**src/rtl/ps2_key_if.sv**
```systemverilog
// Receiver-side handshake and decoded key outputs of the PS/2 key controller.
// The master modport belongs to whoever feeds bytes and reads the key state.
interface ps2_key_if;
  logic [7:0] rx_data;
  logic       rx_ready;
  logic       rx_overflow;
  logic       rx_pop;
  logic       jump_held;
  logic       duck_held;
  logic       jump_press;
  logic       duck_press;
  logic       other_press;
  logic [1:0] key;
  logic       ovf_flag;
  logic [3:0] err_cnt;

  modport master (
    output rx_data, rx_ready, rx_overflow,
    input  rx_pop, jump_held, duck_held, jump_press, duck_press,
    input  other_press, key, ovf_flag, err_cnt
  );

  modport slave (
    input  rx_data, rx_ready, rx_overflow,
    output rx_pop, jump_held, duck_held, jump_press, duck_press,
    output other_press, key, ovf_flag, err_cnt
  );
endinterface

```
**src/rtl/ps2_key_ctrl.sv**
```systemverilog
// PS/2 scan-code decoder: pops bytes from a receiver FIFO, tracks E0/F0 prefixes
// and turns make/break codes of the jump and duck key groups into held/press outputs.
module ps2_key_ctrl #(
  parameter int unsigned TIMEOUT_CYCLES = 2000000
) (
  input  logic       clk,
  input  logic       rst,
  ps2_key_if.slave   bus
);

  typedef enum logic [1:0] {IDLE, EXT, BRK, EXT_BRK} state_t;

  localparam logic [23:0] TO_LAST = 24'(TIMEOUT_CYCLES - 1);

  state_t      state_q, state_d;
  logic [6:0]  keys_q, keys_d;
  logic [23:0] to_cnt_q, to_cnt_d;
  logic        rx_pop_q, rx_pop_d;
  logic        jump_held_q, jump_held_d;
  logic        duck_held_q, duck_held_d;
  logic        jump_press_q, jump_press_d;
  logic        duck_press_q, duck_press_d;
  logic        other_press_q, other_press_d;
  logic        ovf_q, ovf_d;
  logic [3:0]  err_q, err_d;

  logic        accept;
  logic        is_make;
  logic [3:0]  lk;

  function automatic logic [3:0] err_inc(input logic [3:0] c);
    return (c == 4'hF) ? c : c + 4'd1;
  endfunction

  // {hit, bit index}: bits 0..3 are the jump group, 4..6 the duck group
  function automatic logic [3:0] key_lookup(input logic [7:0] b);
    case (b)
      8'h1D:   return {1'b1, 3'd0};
      8'h29:   return {1'b1, 3'd1};
      8'h43:   return {1'b1, 3'd2};
      8'h75:   return {1'b1, 3'd3};
      8'h1B:   return {1'b1, 3'd4};
      8'h42:   return {1'b1, 3'd5};
      8'h72:   return {1'b1, 3'd6};
      default: return 4'b0000;
    endcase
  endfunction

  function automatic logic is_silent(input logic [7:0] b);
    return (b == 8'hFA) || (b == 8'hAA) || (b == 8'hEE) || (b == 8'hFE);
  endfunction

  assign accept  = bus.rx_ready && !rx_pop_q;
  assign is_make = (state_q == IDLE) || (state_q == EXT);
  assign lk      = key_lookup(bus.rx_data);

  always_comb begin
    state_d       = state_q;
    keys_d        = keys_q;
    to_cnt_d      = to_cnt_q;
    ovf_d         = ovf_q;
    err_d         = err_q;
    other_press_d = 1'b0;
    rx_pop_d      = accept;

    if (bus.rx_overflow) begin
      // Overflow wins over everything; a byte accepted now is popped but dropped
      ovf_d    = 1'b1;
      keys_d   = '0;
      state_d  = IDLE;
      to_cnt_d = '0;
    end else if (accept) begin
      to_cnt_d = '0;
      state_d  = IDLE;
      if (bus.rx_data == 8'hE0) begin
        if (state_q == IDLE)
          state_d = EXT;
        else if (state_q == EXT || state_q == EXT_BRK)
          err_d = err_inc(err_q);
      end else if (bus.rx_data == 8'hF0) begin
        if (state_q == IDLE)
          state_d = BRK;
        else if (state_q == EXT)
          state_d = EXT_BRK;
        else
          err_d = err_inc(err_q);
      end else if (is_silent(bus.rx_data)) begin
        state_d = IDLE;
      end else if (bus.rx_data == 8'h00 || bus.rx_data == 8'hFF) begin
        err_d  = err_inc(err_q);
        keys_d = '0;
      end else if (lk[3]) begin
        keys_d[lk[2:0]] = is_make;
      end else if (is_make) begin
        other_press_d = 1'b1;
      end
    end else if (state_q != IDLE) begin
      // Stalled prefix: abandon it once the idle budget is used up
      if (to_cnt_q == TO_LAST) begin
        state_d  = IDLE;
        err_d    = err_inc(err_q);
        to_cnt_d = '0;
      end else begin
        to_cnt_d = to_cnt_q + 24'd1;
      end
    end else begin
      to_cnt_d = '0;
    end

    jump_held_d  = |keys_d[3:0];
    duck_held_d  = |keys_d[6:4];
    jump_press_d = !bus.rx_overflow && jump_held_d && !jump_held_q;
    duck_press_d = !bus.rx_overflow && duck_held_d && !duck_held_q;
  end

  always_ff @(posedge clk or posedge rst) begin
    if (rst) begin
      state_q       <= IDLE;
      keys_q        <= '0;
      to_cnt_q      <= '0;
      rx_pop_q      <= 1'b0;
      jump_held_q   <= 1'b0;
      duck_held_q   <= 1'b0;
      jump_press_q  <= 1'b0;
      duck_press_q  <= 1'b0;
      other_press_q <= 1'b0;
      ovf_q         <= 1'b0;
      err_q         <= '0;
    end else begin
      state_q       <= state_d;
      keys_q        <= keys_d;
      to_cnt_q      <= to_cnt_d;
      rx_pop_q      <= rx_pop_d;
      jump_held_q   <= jump_held_d;
      duck_held_q   <= duck_held_d;
      jump_press_q  <= jump_press_d;
      duck_press_q  <= duck_press_d;
      other_press_q <= other_press_d;
      ovf_q         <= ovf_d;
      err_q         <= err_d;
    end
  end

  assign bus.rx_pop      = rx_pop_q;
  assign bus.jump_held   = jump_held_q;
  assign bus.duck_held   = duck_held_q;
  assign bus.jump_press  = jump_press_q;
  assign bus.duck_press  = duck_press_q;
  assign bus.other_press = other_press_q;
  assign bus.key         = {duck_held_q, jump_held_q};
  assign bus.ovf_flag    = ovf_q;
  assign bus.err_cnt     = err_q;

endmodule

```
**src/flat_wrapper.sv**
```systemverilog
// flat-port wrapper written by rule: the top's interface ports become plain ports
module ps2_key_ctrl_flat 
#(
  parameter int unsigned TIMEOUT_CYCLES = 2000000
)
  (clk, rst, bus_rx_data, bus_rx_ready, bus_rx_overflow, bus_rx_pop, bus_jump_held, bus_duck_held, bus_jump_press, bus_duck_press, bus_other_press, bus_key, bus_ovf_flag, bus_err_cnt);
  ps2_key_if bus_i ();
  input  logic clk;
  input  logic rst;
  input wire logic [$bits(bus_i.rx_data)-1:0] bus_rx_data;
  input wire logic [$bits(bus_i.rx_ready)-1:0] bus_rx_ready;
  input wire logic [$bits(bus_i.rx_overflow)-1:0] bus_rx_overflow;
  output wire logic [$bits(bus_i.rx_pop)-1:0] bus_rx_pop;
  output wire logic [$bits(bus_i.jump_held)-1:0] bus_jump_held;
  output wire logic [$bits(bus_i.duck_held)-1:0] bus_duck_held;
  output wire logic [$bits(bus_i.jump_press)-1:0] bus_jump_press;
  output wire logic [$bits(bus_i.duck_press)-1:0] bus_duck_press;
  output wire logic [$bits(bus_i.other_press)-1:0] bus_other_press;
  output wire logic [$bits(bus_i.key)-1:0] bus_key;
  output wire logic [$bits(bus_i.ovf_flag)-1:0] bus_ovf_flag;
  output wire logic [$bits(bus_i.err_cnt)-1:0] bus_err_cnt;
  assign bus_i.rx_data = bus_rx_data;
  assign bus_i.rx_ready = bus_rx_ready;
  assign bus_i.rx_overflow = bus_rx_overflow;
  assign bus_rx_pop = bus_i.rx_pop;
  assign bus_jump_held = bus_i.jump_held;
  assign bus_duck_held = bus_i.duck_held;
  assign bus_jump_press = bus_i.jump_press;
  assign bus_duck_press = bus_i.duck_press;
  assign bus_other_press = bus_i.other_press;
  assign bus_key = bus_i.key;
  assign bus_ovf_flag = bus_i.ovf_flag;
  assign bus_err_cnt = bus_i.err_cnt;
  ps2_key_ctrl #(.TIMEOUT_CYCLES(TIMEOUT_CYCLES)) u_core (.clk(clk), .rst(rst), .bus(bus_i));
endmodule
```
**config.mk**
```make
export PLATFORM = ihp-sg13g2
export DESIGN_NAME = ps2_key_ctrl_flat
export DESIGN_NICKNAME = d
export VERILOG_FILES = /design/src/rtl/ps2_key_if.sv /design/src/rtl/ps2_key_ctrl.sv /design/src/flat_wrapper.sv
export SDC_FILE = /design/constraint.sdc
export NUM_CORES = 1
export LEC_CHECK = 0
export CORE_MARGIN = 20
export CORE_UTILIZATION = 45
export CTS_CLUSTER_DIAMETER = 40
export DETAILED_ROUTE_END_ITERATION = 12
export DONT_BUFFER_PORTS = 1
export SETUP_SLACK_MARGIN = 0.4
export SLEW_MARGIN = 20
export SYNTH_ARGS = -nofsm -noshare
export SYNTH_HDL_FRONTEND = slang
export SYNTH_SLANG_ARGS = --single-unit
```
**constraint.sdc**
```tcl
create_clock -name clk -period 1.9 [get_ports clk]
set_clock_uncertainty 0.15 [all_clocks]
set_input_delay 0.19 -clock clk [delete_from_list [all_inputs] [get_ports clk]]
set_output_delay 0.19 -clock clk [all_outputs]
set_load 0.01 [all_outputs]
```
# After elaboration in Yosys (flattened, before gate mapping)
# Index checks and enable logic that the tools add are counted.
[op_classes]
n_eq_ne = 24
mux = 44
n_addsub = 2
reduce_logical = 27
bitwise = 1
magnitude_cmp = 2
[op_table]
columns = ["operator", "n"]
rows = [
  ["2-to-1 mux 24 bit", 4],
  ["equality test 8 bit, second input constant", 7],
  ["2-to-1 mux 7 bit", 7],
  ["2-to-1 mux 4 bit", 12],
  ["equality test 8 x 7 -> 1 bit, second input constant", 4],
  ["case mux 4 bit (7 select lines)", 1],
  ["adder 24 x 1 -> 24 bit, second input constant", 1],
  ["equality test 24 x 21 -> 1 bit, second input constant", 1],
  ["equality test 8 x 5 -> 1 bit, second input constant", 2],
  ["2-to-1 mux 2 bit", 8],
  ["inequality test 4 bit, second input constant", 3],
  ["2-to-1 mux 1 bit", 10],
  ["inequality test 3 bit, second input constant", 3],
  ["AND reduction 9 bit", 1],
  ["equality test 8 x 6 -> 1 bit, second input constant", 1],
  ["logical NOT 8 bit", 1],
  ["bitwise mux 7 bit", 1],
  ["logical AND 1 bit", 6],
  ["logical OR 1 bit", 6],
  ["nonzero test 2 bit", 3],
  ["nonzero test 3 bit", 2],
  ["adder 4 x 1 -> 4 bit, second input constant", 1],
  ["equality test 4 bit, second input constant", 1],
  ["logical NOT 1 bit", 4],
  ["other kinds (10)", 10],
]
[word_totals]
wordCells = 111
register_bits = 44
inputBits = 12

# Logic depth before layout (Yosys ltp)
# Gate-level depths: netlist (run 1).
[logic_depth]
word_depth = 17
depth_mapped = 7
depth_no_buf = 6

# Worst setup path before layout (run 1)
# OpenSTA, ideal clock, no wires.
[synth_timing]
path_type = "register to register"
start = "register u_core.to_cnt_q[7]"
end = "register u_core.to_cnt_q[23]"
period_less_slack_ps = 1372
path_stages_with_launch = 6
path_buffers = 0
arrival_time_ps = 1100
path_slack_ps = 528
t_required_ps = 1628
cell_sequence = "dfrbpq_1 > nand4_1 > nor4_2 > nand3_1 > nor2_2 > mux2_1"
[synth_between]
elab_chain_len = 5
[synth_lines]
columns = ["item", "line", "rtl"]
rows = [
  ["start: declaration", "ps2_key_ctrl.sv:17", "logic [23:0] to_cnt_q, to_cnt_d;"],
  ["start signal: assignment", "ps2_key_ctrl.sv:132", "to_cnt_q <= to_cnt_d;"],
  ["adder 24 x 1 -> 24 bit / equality test 24 x 21 -> 1 bit (equally long branches)", "ps2_key_ctrl.sv:104, ps2_key_ctrl.sv:99", ""],
  ["2-to-1 mux 24 bit *", "ps2_key_ctrl.sv:99", "if (to_cnt_q == TO_LAST) begin"],
  ["2-to-1 mux 24 bit *", "ps2_key_ctrl.sv:97", "end else if (state_q != IDLE) begin"],
  ["2-to-1 mux 24 bit *", "ps2_key_ctrl.sv:72", "end else if (accept) begin"],
  ["2-to-1 mux 24 bit *", "ps2_key_ctrl.sv:66", "if (bus.rx_overflow) begin"],
  ["net u_core.to_cnt_d[23]", "ps2_key_ctrl.sv:17", ""],
]
# The timed path passes the listed nets; every way through them passes the cells marked *.
# A chain may end at the register's enable or synchronous reset.

# Worst setup path after layout (run 1)
[layout_timing]
start = "register u_core.to_cnt_q[1]"
end = "register u_core.to_cnt_q[7]"
# Same word-level chain as after synthesis.

==> flow_summary_export.csv, run 1 <==
group,metric,value,unit
worst_setup_path,endpoint_kind,"flop",
route,wl_per_cell,25.9,µm
timing,drv_fanout,0,
yosys,synth_top_area_frac,0.471,
worst_setup_path,rr_endpoint,"u_core.to_cnt_q[7]",
global_route,grtUsageTotal,0.0560,
global_route,overflow,0,
finish,drive_gt1_frac,0.0726,
placement,dp_hpwl,5660,µm
global_route,antenna_found_initial,0,
floorplan,dieHeight,141,µm
floorplan,fp-row-count,25,
floorplan,ios,25,
clocking,cts_sinks,44,
timing,hold_violations,0,
clocking,cts_root_buffer,"buf_4",
route,metal2_length,3800,µm
clocking,clk_pin_slew,0.05,ns
timing,slew_headroom,0.839,
floorplan,coreArea,0.00948,mm²
yosys,post_synth.cell_area_avg,16.5,µm²
run,cap_violations,0,
yosys,yosysWarnings,1,
route,first_pass_iters,4,
worst_setup_path,criticalPathCategory,"flop to flop",
timing,finalSetupViolCount,0,
timing,fmax,710,MHz
route,ant_nets,0,
yosys,synth.cell_area,0.00458,mm²
min_path,worstHoldStart,"bus_rx_data[5]",
yosys,seq_area_frac_synth,0.471,
route,dr_wl_metal4,104,µm
finish,synthToLayoutAreaGrowth,5.43,%
route,wl,7860,µm
route,vias_per_cell,6.78,
finish,antennaDiodeCount,0,
worst_setup_path,ff2ff_path_depth,6,
clocking,cts_tree,"done",
min_path,holdPathEnd,"u_core.state_q[1]",
yosys,synth_top_cell_by_area,"dfrbpq_1",
power,power_density,353,mW/mm²
floorplan,tap_cells,0,
worst_setup_path,required,1.87,ns
yosys,synth_most_common_cell,"dfrbpq_1",
route,routed-wl-metal3,3950,µm
route,drc,0,
clocking,clock_latency,0.24,ns
yosys,syn_inst,277,
yosys,ys_types,32,
worst_setup_path,critPathArrivalTime,1.37,ns
floorplan,initial_core_util,0.483,
finish,nets,313,
floorplan,die_w,141,µm
global_route,grt_max_degree,11,
power,peakVddDrop,2.74,mV
clocking,htreeDepth,3,
power,leakagePower,308,nW
min_path,hp-class,"primary input to flop",
timing,min_period,1.41,ns
yosys,synth.top_cells.by_area,"dfrbpq_1 47%, nor2_1 5.9%, xor2_1 4.8%",
timing,finalCritPeriodShare,0.741,
floorplan,die-area,0.0198,mm²
yosys,ys_seq_elements,44,
min_path,hold_path_depth,4,
route,num_vias,2055,
timing,worstMarginPinSlew,0.403,ns
yosys,synth_flop_cell,"dfrbpq_1",
yosys,syn_nets,289,
placement,gp_congestion,0.486,
worst_setup_path,path_max_fanout,7,
worst_setup_path,r2r_slack,0.49,ns
timing,drv_slew,0,
route,drt_iter0_drc,101,
timing,hold_ws,0.0268,ns
outcome,status,"finished, final reports clean",
clocking,cts_buffers,9,
finish,filler_cell_count,549,
timing,timing.setup.tns,0,ns
timing,rsz0062_at_grt,"no",
worst_setup_path,crit_path_start_kind,"flop",
global_route,grt_pass1_wl,12500,µm
clocking,clock_path_buffers,2,
placement,port_buffers,0,
yosys,synth_common_cells,"44 x dfrbpq_1, 37 x nor2_1, 18 x nand3_1",
global_route,grt_pass1_vias,2126,
worst_setup_path,r2r-start,"u_core.to_cnt_q[1]",
finish,utilization,0.509,
-- state kept, by name, summed over array words and instances (netlist names) --
register                flops
u_core.bus.err_cnt          4
u_core.bus.other_press      1
u_core.bus.jump_held        1
u_core.state_q              2
u_core.bus.rx_pop           1
u_core.bus.duck_press       1
u_core.to_cnt_q            24
u_core.keys_q               7
u_core.bus.duck_held        1
u_core.bus.jump_press       1
u_core.bus.ovf_flag         1
-- cells in the final DEF (no fill, tap or decap), types with 4 or more instances in the layout --
cell type,Yosys,routed
nor2b_1,4,4
nand2_1,11,11
xor2_1,15,15
or3_1,4,4
a22oi_1,6,6
nor3_1,12,12
xnor2_1,9,9
or2_1,7,7
nand3_1,18,18
nor4_1,8,8
dfrbpq_1,44,44
nand4_1,15,15
nor2_1,37,36
nand2b_1,7,7
and4_1,9,9
a21oi_1,8,8
nor4_2,5,5
o21ai_1,11,11
buf_1,5,14
inv_1,14,18
dlygate4sd3_1,0,6
buf_4,0,10
and2_1,4,4
-- where the power goes --
part | switching, mW | internal (mW)
registers | 0.00527 | 1.25
logic | 0.0386 | 0.0242
clock network | 0.205 | 0.180
-- worst max path at each step --
stage	from	endpoint	depth (start not counted)
2_1_floorplan	u_core.to_cnt_q[7]	u_core.to_cnt_q[23]	5
3_3_place_gp	u_core.to_cnt_q[7]	u_core.to_cnt_q[23]	5
3_5_place_dp	u_core.to_cnt_q[5]	u_core.to_cnt_q[23]	5
4_1_cts	u_core.to_cnt_q[7]	u_core.to_cnt_q[23]	5
5_1_grt	u_core.to_cnt_q[0]	u_core.to_cnt_q[7]	6
6_report	u_core.to_cnt_q[1]	u_core.to_cnt_q[7]	6
-- per-layer routing --
layer,up-vias,GRT usage,share of wire
Metal3,35,0.103,0.50
Metal4,2,0,0.013
Metal5,-,0,0.00051
Metal2,947,0.123,0.48
Metal1,1071,-,-
-- worst max-delay path: stages (launching register included) --
cell	delay (ns)
dfrbpq_1	0.23
and4_1	0.24
nand4_1	0.12
buf_2	0.11
or3_1	0.20
nand2b_1	0.16
nor2_1	0.08
-- logic make-up (layout without fill, tap and decap cells) --
| logic type | Yosys count | after routing | share of synthesized area |
|---|---|---|---|
| AND/OR/NAND/NOR | 151 | 151 | 0.326 |
| multiplexers | 2 | 2 | 0.00793 |
| flip-flops | 44 | 44 | 0.471 |
| XOR/XNOR | 24 | 24 | 0.0761 |
| AO/OA/AOI/OAI | 31 | 31 | 0.0701 |
| buffers and inverters | 25 | 51 | 0.0492 |
-- stage by stage --
| stage | total power [mW] | cells | instance area (µm²) | setup slack, ns |
|---|---|---|---|---|
| 2_1_floorplan | 1.32 | 277 | 4580 | 0.528 |
| 3_3_place_gp | 1.32 | 279 | 4530 | 0.405 |
| 3_5_place_dp | 1.32 | 279 | 4530 | 0.369 |
| 4_1_cts | 1.72 | 297 | 4760 | 0.401 |
| 5_1_grt | 1.76 | 303 | 4820 | 0.408 |
| 6_report | 1.70 | 303 | 4820 | 0.491 |
-- layout make-up --
cell class | instances | area, µm² | area share
Clock buffer | 9 | 131 | 0.0271
Timing Repair Buffer | 24 | 241 | 0.0500
Sequential cell | 44 | 2160 | 0.447
Multi-Input combinational cell | 208 | 2200 | 0.456
Clock inverter | 4 | 21.8 | 0.00451
Inverter | 14 | 76.2 | 0.0158
-- timing repair --
item	CTS	global route
hold buffers	5	1
endpoints found under the setup margin	1	20
setup buffers	0	5
pin swaps	1	3
gates resized for setup	0	1
hold endpoints to repair	7	1
Power figures use the tool's default switching activity.
==> inputs of run 2 (changes only) <==
--- a/config.mk
+++ b/config.mk
@@ -5,6 +5,7 @@
 export SDC_FILE = /design/constraint.sdc
 export NUM_CORES = 1
 export LEC_CHECK = 0
+export ABC_AREA = 1
 export CORE_MARGIN = 20
 export CORE_UTILIZATION = 45
 export CTS_CLUSTER_DIAMETER = 40
==> constraint.sdc (replaced) <==
create_clock -name clk -period 1.4 [get_ports clk]
set_clock_uncertainty 0.15 [all_clocks]
set_input_delay 0.14 -clock clk [delete_from_list [all_inputs] [get_ports clk]]
set_output_delay 0.14 -clock clk [all_outputs]
set_load 0.01 [all_outputs]
==> run 2 against run 1 <==
  * The run now ends with hold timing, setup timing unresolved
  * Sequential cell count unchanged
  * Power grew 44%
  * Via count fell by 2.8%
  * Hold slack worse by 0.044 ns
  * Clock power grew 32%
  * Setup slack got worse by 0.61 ns
  * Maximum frequency down 7.2%
  * Clock-buffer cell count unchanged
  * Design area increased by 9.3%
==> flow_summary_export.csv, run 2 <==
group,metric,value,unit
clocking,clock_path_buffers,2,
timing,min_period,1.52,ns
timing,drv_slew,0,
yosys,synth-xor-area-share,0.0106,
route,wl,7410,µm
clocking,cts_tree,"done",
worst_setup_path,crit_path_start_kind,"flop",
clocking,cts_root_buffer,"buf_4",
finish,stdcell_count,360,
worst_setup_path,criticalPathCategory,"flop to flop",
global_route,antenna_found_initial,0,
yosys,synth_compound_area_frac,0.0603,
run,cap_violations,0,
floorplan,fp-row-count,24,
min_path,hp-class,"primary input to flop",
yosys,synth_top_cell_by_area,"dfrbpq_1",
yosys,ys_types,24,
floorplan,die-area,0.0184,mm²
timing,hold_ws,-0.0167,ns
floorplan,die_w,136,µm
clocking,htreeDepth,3,
route,wl_per_cell,20.6,µm
yosys,muxShareOfSynthArea,0.00440,
worst_setup_path,required,1.36,ns
yosys,synth_flop_cell,"dfrbpq_1",
worst_setup_path,path_max_fanout,5,
yosys,ys_seq_elements,44,
finish,synthToLayoutAreaGrowth,27.9,%
yosys,synth.cell_area,0.00412,mm²
floorplan,tap_cells,0,
floorplan,coreArea,0.00867,mm²
power,leakagePower,232,nW
finish,final_cell_mix,"45 x buf_1, 40 x dfrbpq_1, 33 x inv_1",
placement,dp.cells,316,
worst_setup_path,endpoint_kind,"flop",
global_route,grt_pass1_wl,12500,µm
yosys,post_synth.cell_area_avg,14.5,µm²
clocking,clk_pin_slew,0.04,ns
route,first_pass_iters,6,
yosys,seq_area_frac_synth,0.523,
placement,gp_congestion,0.484,
timing,hold_violations,1,
yosys,synth_top_area_frac,0.523,
yosys,syn_inst,284,
timing,fmax,659,MHz
worst_setup_path,critPathArrivalTime,1.48,ns
outcome,status,"finished with violations",
global_route,overflow,0,
yosys,yosysWarnings,1,
outcome,violations,"hold timing, setup timing",
route,num_vias,1997,
clocking,cts_buffers,9,
finish,layout_commonest_cell,"buf_1",
timing,rsz0062_at_grt,"yes",
finish,nets,370,
floorplan,ios,25,
placement,port_buffers,0,
timing,drv_fanout,0,
timing,finalSetupViolCount,17,
yosys,synth.top_cells.by_area,"dfrbpq_1 52%, nor2_1 9.5%, nor3_1 6.2%",
placement,dp_slack,-0.0878,ns
power,peakVddDrop,3.74,mV
route,dr_wl_metal4,110,µm
timing,worstMarginPinSlew,0.250,ns
yosys,synth_common_cells,"54 x nor2_1, 44 x dfrbpq_1, 40 x inv_1",
timing,slew_headroom,0.900,
route,drt_iter0_drc,70,
finish,largest_register_ffs,24,
route,metal2_length,4190,µm
yosys,synth-simple-area-share,0.340,
floorplan,dieHeight,136,µm
yosys,synth_comb_area_leader,"simple AND/OR/NAND/NOR gates",
route,vias_per_cell,5.55,
global_route,grtUsageTotal,0.0602,
clocking,cts_sinks,44,
clocking,clock_latency,0.23,ns
floorplan,initial_core_util,0.476,
yosys,syn_nets,296,
global_route,grt_max_degree,9,
yosys,synth_most_common_cell,"nor2_1",
placement,dp_hpwl,5230,µm
global_route,grt_pass1_vias,2166,
timing,worst_slack,-0.118,ns
route,routed-wl-metal3,3110,µm
finish,drive_gt1_frac,0.336,
route,drc,0,
finish,regMostFlops,"u_core.to_cnt_q",
finish,antennaDiodeCount,0,
timing,finalCritPeriodShare,1.08,
power,power_density,464,mW/mm²
route,ant_nets,0,
clocking,postCtsHoldBufs,3,
-- run 2: cell count changes after synthesis, sizes merged, moves of 8 or more --
cell   before  now
inv        14   41
nand2      12   34
nor3       12   31
nor2       38   56
xor2       15    1
and4        9    1
nor4       13    5
-- run 2: power breakdown --
part	internal (mW)	switching, mW
Sequential	1.75	0.0521
Clock	0.244	0.264
Combinational	0.0623	0.0750
-- run 2: through the flow --
step           setup TNS (ns)  cell area, µm²  power [mW]  utilization  hold WS (ns)
2_1_floorplan          -0.607            4250        1.90            -        0.0970
3_3_place_gp           -0.522            4480        1.93        0.517         0.138
3_5_place_dp           -0.840            4480        1.94        0.517         0.143
4_1_cts                -0.817            5100        2.46        0.588       -0.0261
5_1_grt                 -3.11            5270        2.53        0.609       -0.0340
6_report               -0.997            5270        2.45        0.609       -0.0167
-- run 2: final cells by class --
cell class / count / area (µm²)
Fill cell: 497 / 3390
Sequential cell: 44 / 2160
Multi-Input combinational cell: 195 / 2050
Timing Repair Buffer: 67 / 630
Inverter: 41 / 278
Clock buffer: 9 / 131
Clock inverter: 4 / 21.8
-- run 2: what timing repair did --
item,in CTS,in global routing
pin swaps,15,9
gates resized for setup,48,30
setup buffers,20,8
endpoints found under the setup margin,42,42
endpoints found under the hold margin,14,1
-- run 2: worst paths after layout --
check | startpoint | endpoint | slack (ns) | cells after the start
setup reg to reg | u_core.to_cnt_q[1] | u_core.to_cnt_q[20] | -0.12 | 12
setup / recovery | u_core.to_cnt_q[1] | u_core.to_cnt_q[20] | -0.12 | 12
min in group asynchronous | rst | u_core.to_cnt_q[18] | 0.03 | 2
hold reg to reg | u_core.to_cnt_q[19] | u_core.to_cnt_q[19] | 0.16 | 2
max in group asynchronous | rst | u_core.bus.jump_held | 0.72 | 3
hold / removal | bus_rx_ready | u_core.bus.rx_pop | -0.02 | 2
-- run 2: layer usage --
layer / GRT usage / up-vias / part of all wire
Metal1: - / 1108 / -
Metal4: 0 / 0 / 0.015
Metal2: 0.156 / 869 / 0.57
Metal5: 0 / - / 0
Metal3: 0.0924 / 20 / 0.42
-- run 2: worst max-delay path, cell delays in order (launching register included) --
cell and delay [ns]:
dfrbpq_2 0.20, nand2_2 0.06, nor3_2 0.08, nand4_1 0.10, buf_2 0.11, nor3_2 0.09
nand3_1 0.14, nor2b_2 0.08, nand2_2 0.06, buf_4 0.10, nor3_2 0.13, nor2_2 0.06
nor2_1 0.05
-- run 2: cell families (layout without fill, tap and decap cells) --
group                     Yosys count  count (layout)
and+or+nand+nor                   164             164
AOI/OAI and AO/OA                  27              27
DFF                                44              44
buffers and inverters              45             121
muxes                               1               1
xor gates and xnor gates            3               3
==> inputs of run 3 (changes only) <==
--- a/config.mk
+++ b/config.mk
@@ -11,8 +11,8 @@
 export CTS_CLUSTER_DIAMETER = 40
 export DETAILED_ROUTE_END_ITERATION = 12
 export DONT_BUFFER_PORTS = 1
-export SETUP_SLACK_MARGIN = 0.4
-export SLEW_MARGIN = 20
+export SETUP_SLACK_MARGIN = 0.05
+export SLEW_MARGIN = 15
 export SYNTH_ARGS = -nofsm -noshare
 export SYNTH_HDL_FRONTEND = slang
 export SYNTH_SLANG_ARGS = --single-unit
==> run 3 against run 2 <==
  * The run ends with setup timing unresolved
  * Cell count down 0.28%
  * Sequential power about the same
  * Non-clock buffer count down 1
  * Combinational power down 7%
  * Clock-buffer cell count unchanged
  * Global-route usage down 0.37 points
  * Sequential share of layout area up 3.0 points
  * Core utilization down 4.2 points
  * Highest routed layer unchanged
  * Clock power up 2%
  * Critical path depth down 1
==> flow_summary_export.csv, run 3 (synthesis results as in run 2) <==
group,metric,value,unit
finish,nets,369,
finish,layout_commonest_cell,"buf_1",
placement,dp_slack,-0.111,ns
worst_setup_path,slowest_stage,"dfrbpq_2",
floorplan,initial_core_util,0.476,
worst_setup_path,crit_family,"simple AND/OR/NAND/NOR gates",
outcome,violations,"setup timing",
placement,gp_congestion,0.498,
finish,register_area,0.00216,mm²
power,peakVddDrop,4.50,mV
timing,finalCritPeriodShare,1.09,
route,drt_iter0_drc,57,
finish,antennaDiodeCount,0,
finish,synthToLayoutAreaGrowth,19.1,%
route,drc,0,
worst_setup_path,max_stage_delay,0.19,ns
finish,final_cell_mix,"52 x buf_1, 47 x nor2_1, 42 x dfrbpq_1",
worst_setup_path,required,1.37,ns
clocking,htreeDepth,3,
route,wl_per_cell,19.9,µm
floorplan,die_w,136,µm
clocking,clock_path_buffers,2,
placement,dp_hpwl,5280,µm
route,num_vias,2017,
worst_setup_path,crit_path_start_kind,"flop",
timing,finalSetupViolCount,20,
floorplan,ios,25,
run,cap_violations,0,
global_route,grt_max_degree,9,
clocking,cts_buffers,9,
timing,worstMarginPinSlew,0.233,ns
worst_setup_path,criticalPathCategory,"flop to flop",
min_path,hp-class,"primary input to flop",
floorplan,die-area,0.0184,mm²
route,wl,7160,µm
route,vias_per_cell,5.62,
finish,regMostFlops,"u_core.to_cnt_q",
worst_setup_path,path_max_fanout,6,
timing,drv_slew,0,
clocking,cts_root_buffer,"buf_4",
worst_setup_path,critPathArrivalTime,1.49,ns
power,leakagePower,251,nW
finish,multi_input_area,0.00182,mm²
timing,min_period,1.53,ns
worst_setup_path,path_cells,"nand2_2 > nor3_2 > nand4_1 > buf_2 > nor3_2 > nand3_1 > nor2b_2 > nand2_2 > nor2_2 > nand2_2 > a21oi_2",
worst_setup_path,endpoint_kind,"flop",
floorplan,coreArea,0.00867,mm²
placement,port_buffers,0,
clocking,cts_tree,"done",
outcome,status,"finished with violations",
floorplan,dieHeight,136,µm
finish,largest_register_ffs,24,
worst_setup_path,crit_buf_inv,1,
timing,worst_slack,-0.128,ns
global_route,antenna_found_initial,0,
global_route,grtUsageTotal,0.0565,
finish,filler_cell_count,497,
finish,drive_gt1_frac,0.162,
placement,dpl_cell_area,0.00444,mm²
timing,rsz0062_at_grt,"yes",
route,ant_nets,0,
clocking,cts_sinks,44,
global_route,grt_pass1_vias,2063,
floorplan,fp-row-count,24,
clocking,clk_pin_slew,0.05,ns
clocking,clock_latency,0.23,ns
timing,slew_headroom,0.907,
power,power_density,499,mW/mm²
timing,fmax,655,MHz
route,first_pass_iters,4,
global_route,overflow,0,
worst_setup_path,crit_top_cell,"nand2_2",
timing,drv_fanout,0,
worst_setup_path,r2r_slack,-0.13,ns
timing,hold_violations,0,
global_route,grt_pass1_wl,11700,µm
floorplan,tap_cells,0,
finish,finalInstanceArea,0.00491,mm²
-- run 3: power by group --
group	internal (mW)	switching, mW
Combinational	0.0576	0.0706
Clock	0.245	0.275
Sequential	1.75	0.0505
Total	2.05	0.396
-- run 3: path summary, 6_finish.rpt --
| path | start | endpoint | cells past startpoint |
|---|---|---|---|
| min reg2reg | u_core.keys_q[3] | u_core.keys_q[3] | 2 |
| min | bus_rx_data[0] | u_core.bus.other_press | 4 |
| max | u_core.to_cnt_q[0] | u_core.to_cnt_q[18] | 11 |
| min in group asynchronous | rst | u_core.to_cnt_q[20] | 2 |
| max in group asynchronous | rst | u_core.to_cnt_q[0] | 4 |
| max reg2reg | u_core.to_cnt_q[0] | u_core.to_cnt_q[18] | 11 |
-- run 3: metal layers --
metal   global-route usage  part of all wire  routed length [µm]
Metal2               0.143              0.55                3960
Metal3              0.0895              0.43                3060
Metal4                   0             0.019                 135
Metal5                   0                 0                   0
-- run 3: layout make-up --
cell class                      count  area share
Sequential cell                    44       0.440
Multi-Input combinational cell    195       0.371
Timing Repair Buffer               66       0.110
Inverter                           41      0.0480
Clock buffer                        9      0.0266
Clock inverter                      4     0.00443
-- run 3: tightest hold or removal path, delay by kind of cell --
family,cells,cell delay [ns]
compound gates,1,0.05
buf+inv,1,0.06
simple gates,2,0.12
-- run 3: timing repair --
| item | CTS | global route |
|---|---|---|
| gates cloned | 0 | 0 |
| gates resized for setup | 8 | 24 |
| endpoints found under the setup margin | 20 | 26 |
| pin swaps | 5 | 17 |
| hold buffers | 5 | 0 |
| setup buffers | 14 | 8 |
| hold endpoints to repair | 15 | 0 |
-- run 3: stage by stage --
step | cells | setup TNS (ns) | util | total power [mW] | hold WS [ns]
after floorplan | 284 | -0.586 | - | 1.89 | 0.0970
after global placement | 324 | -0.712 | 0.512 | 1.93 | 0.142
after detailed placement | 324 | -0.810 | 0.512 | 1.93 | 0.150
after CTS | 356 | -1.05 | 0.555 | 2.46 | 0.0125
after global routing | 359 | -3.50 | 0.567 | 2.53 | 0.0318
final | 359 | -1.62 | 0.567 | 2.45 | 0.0215
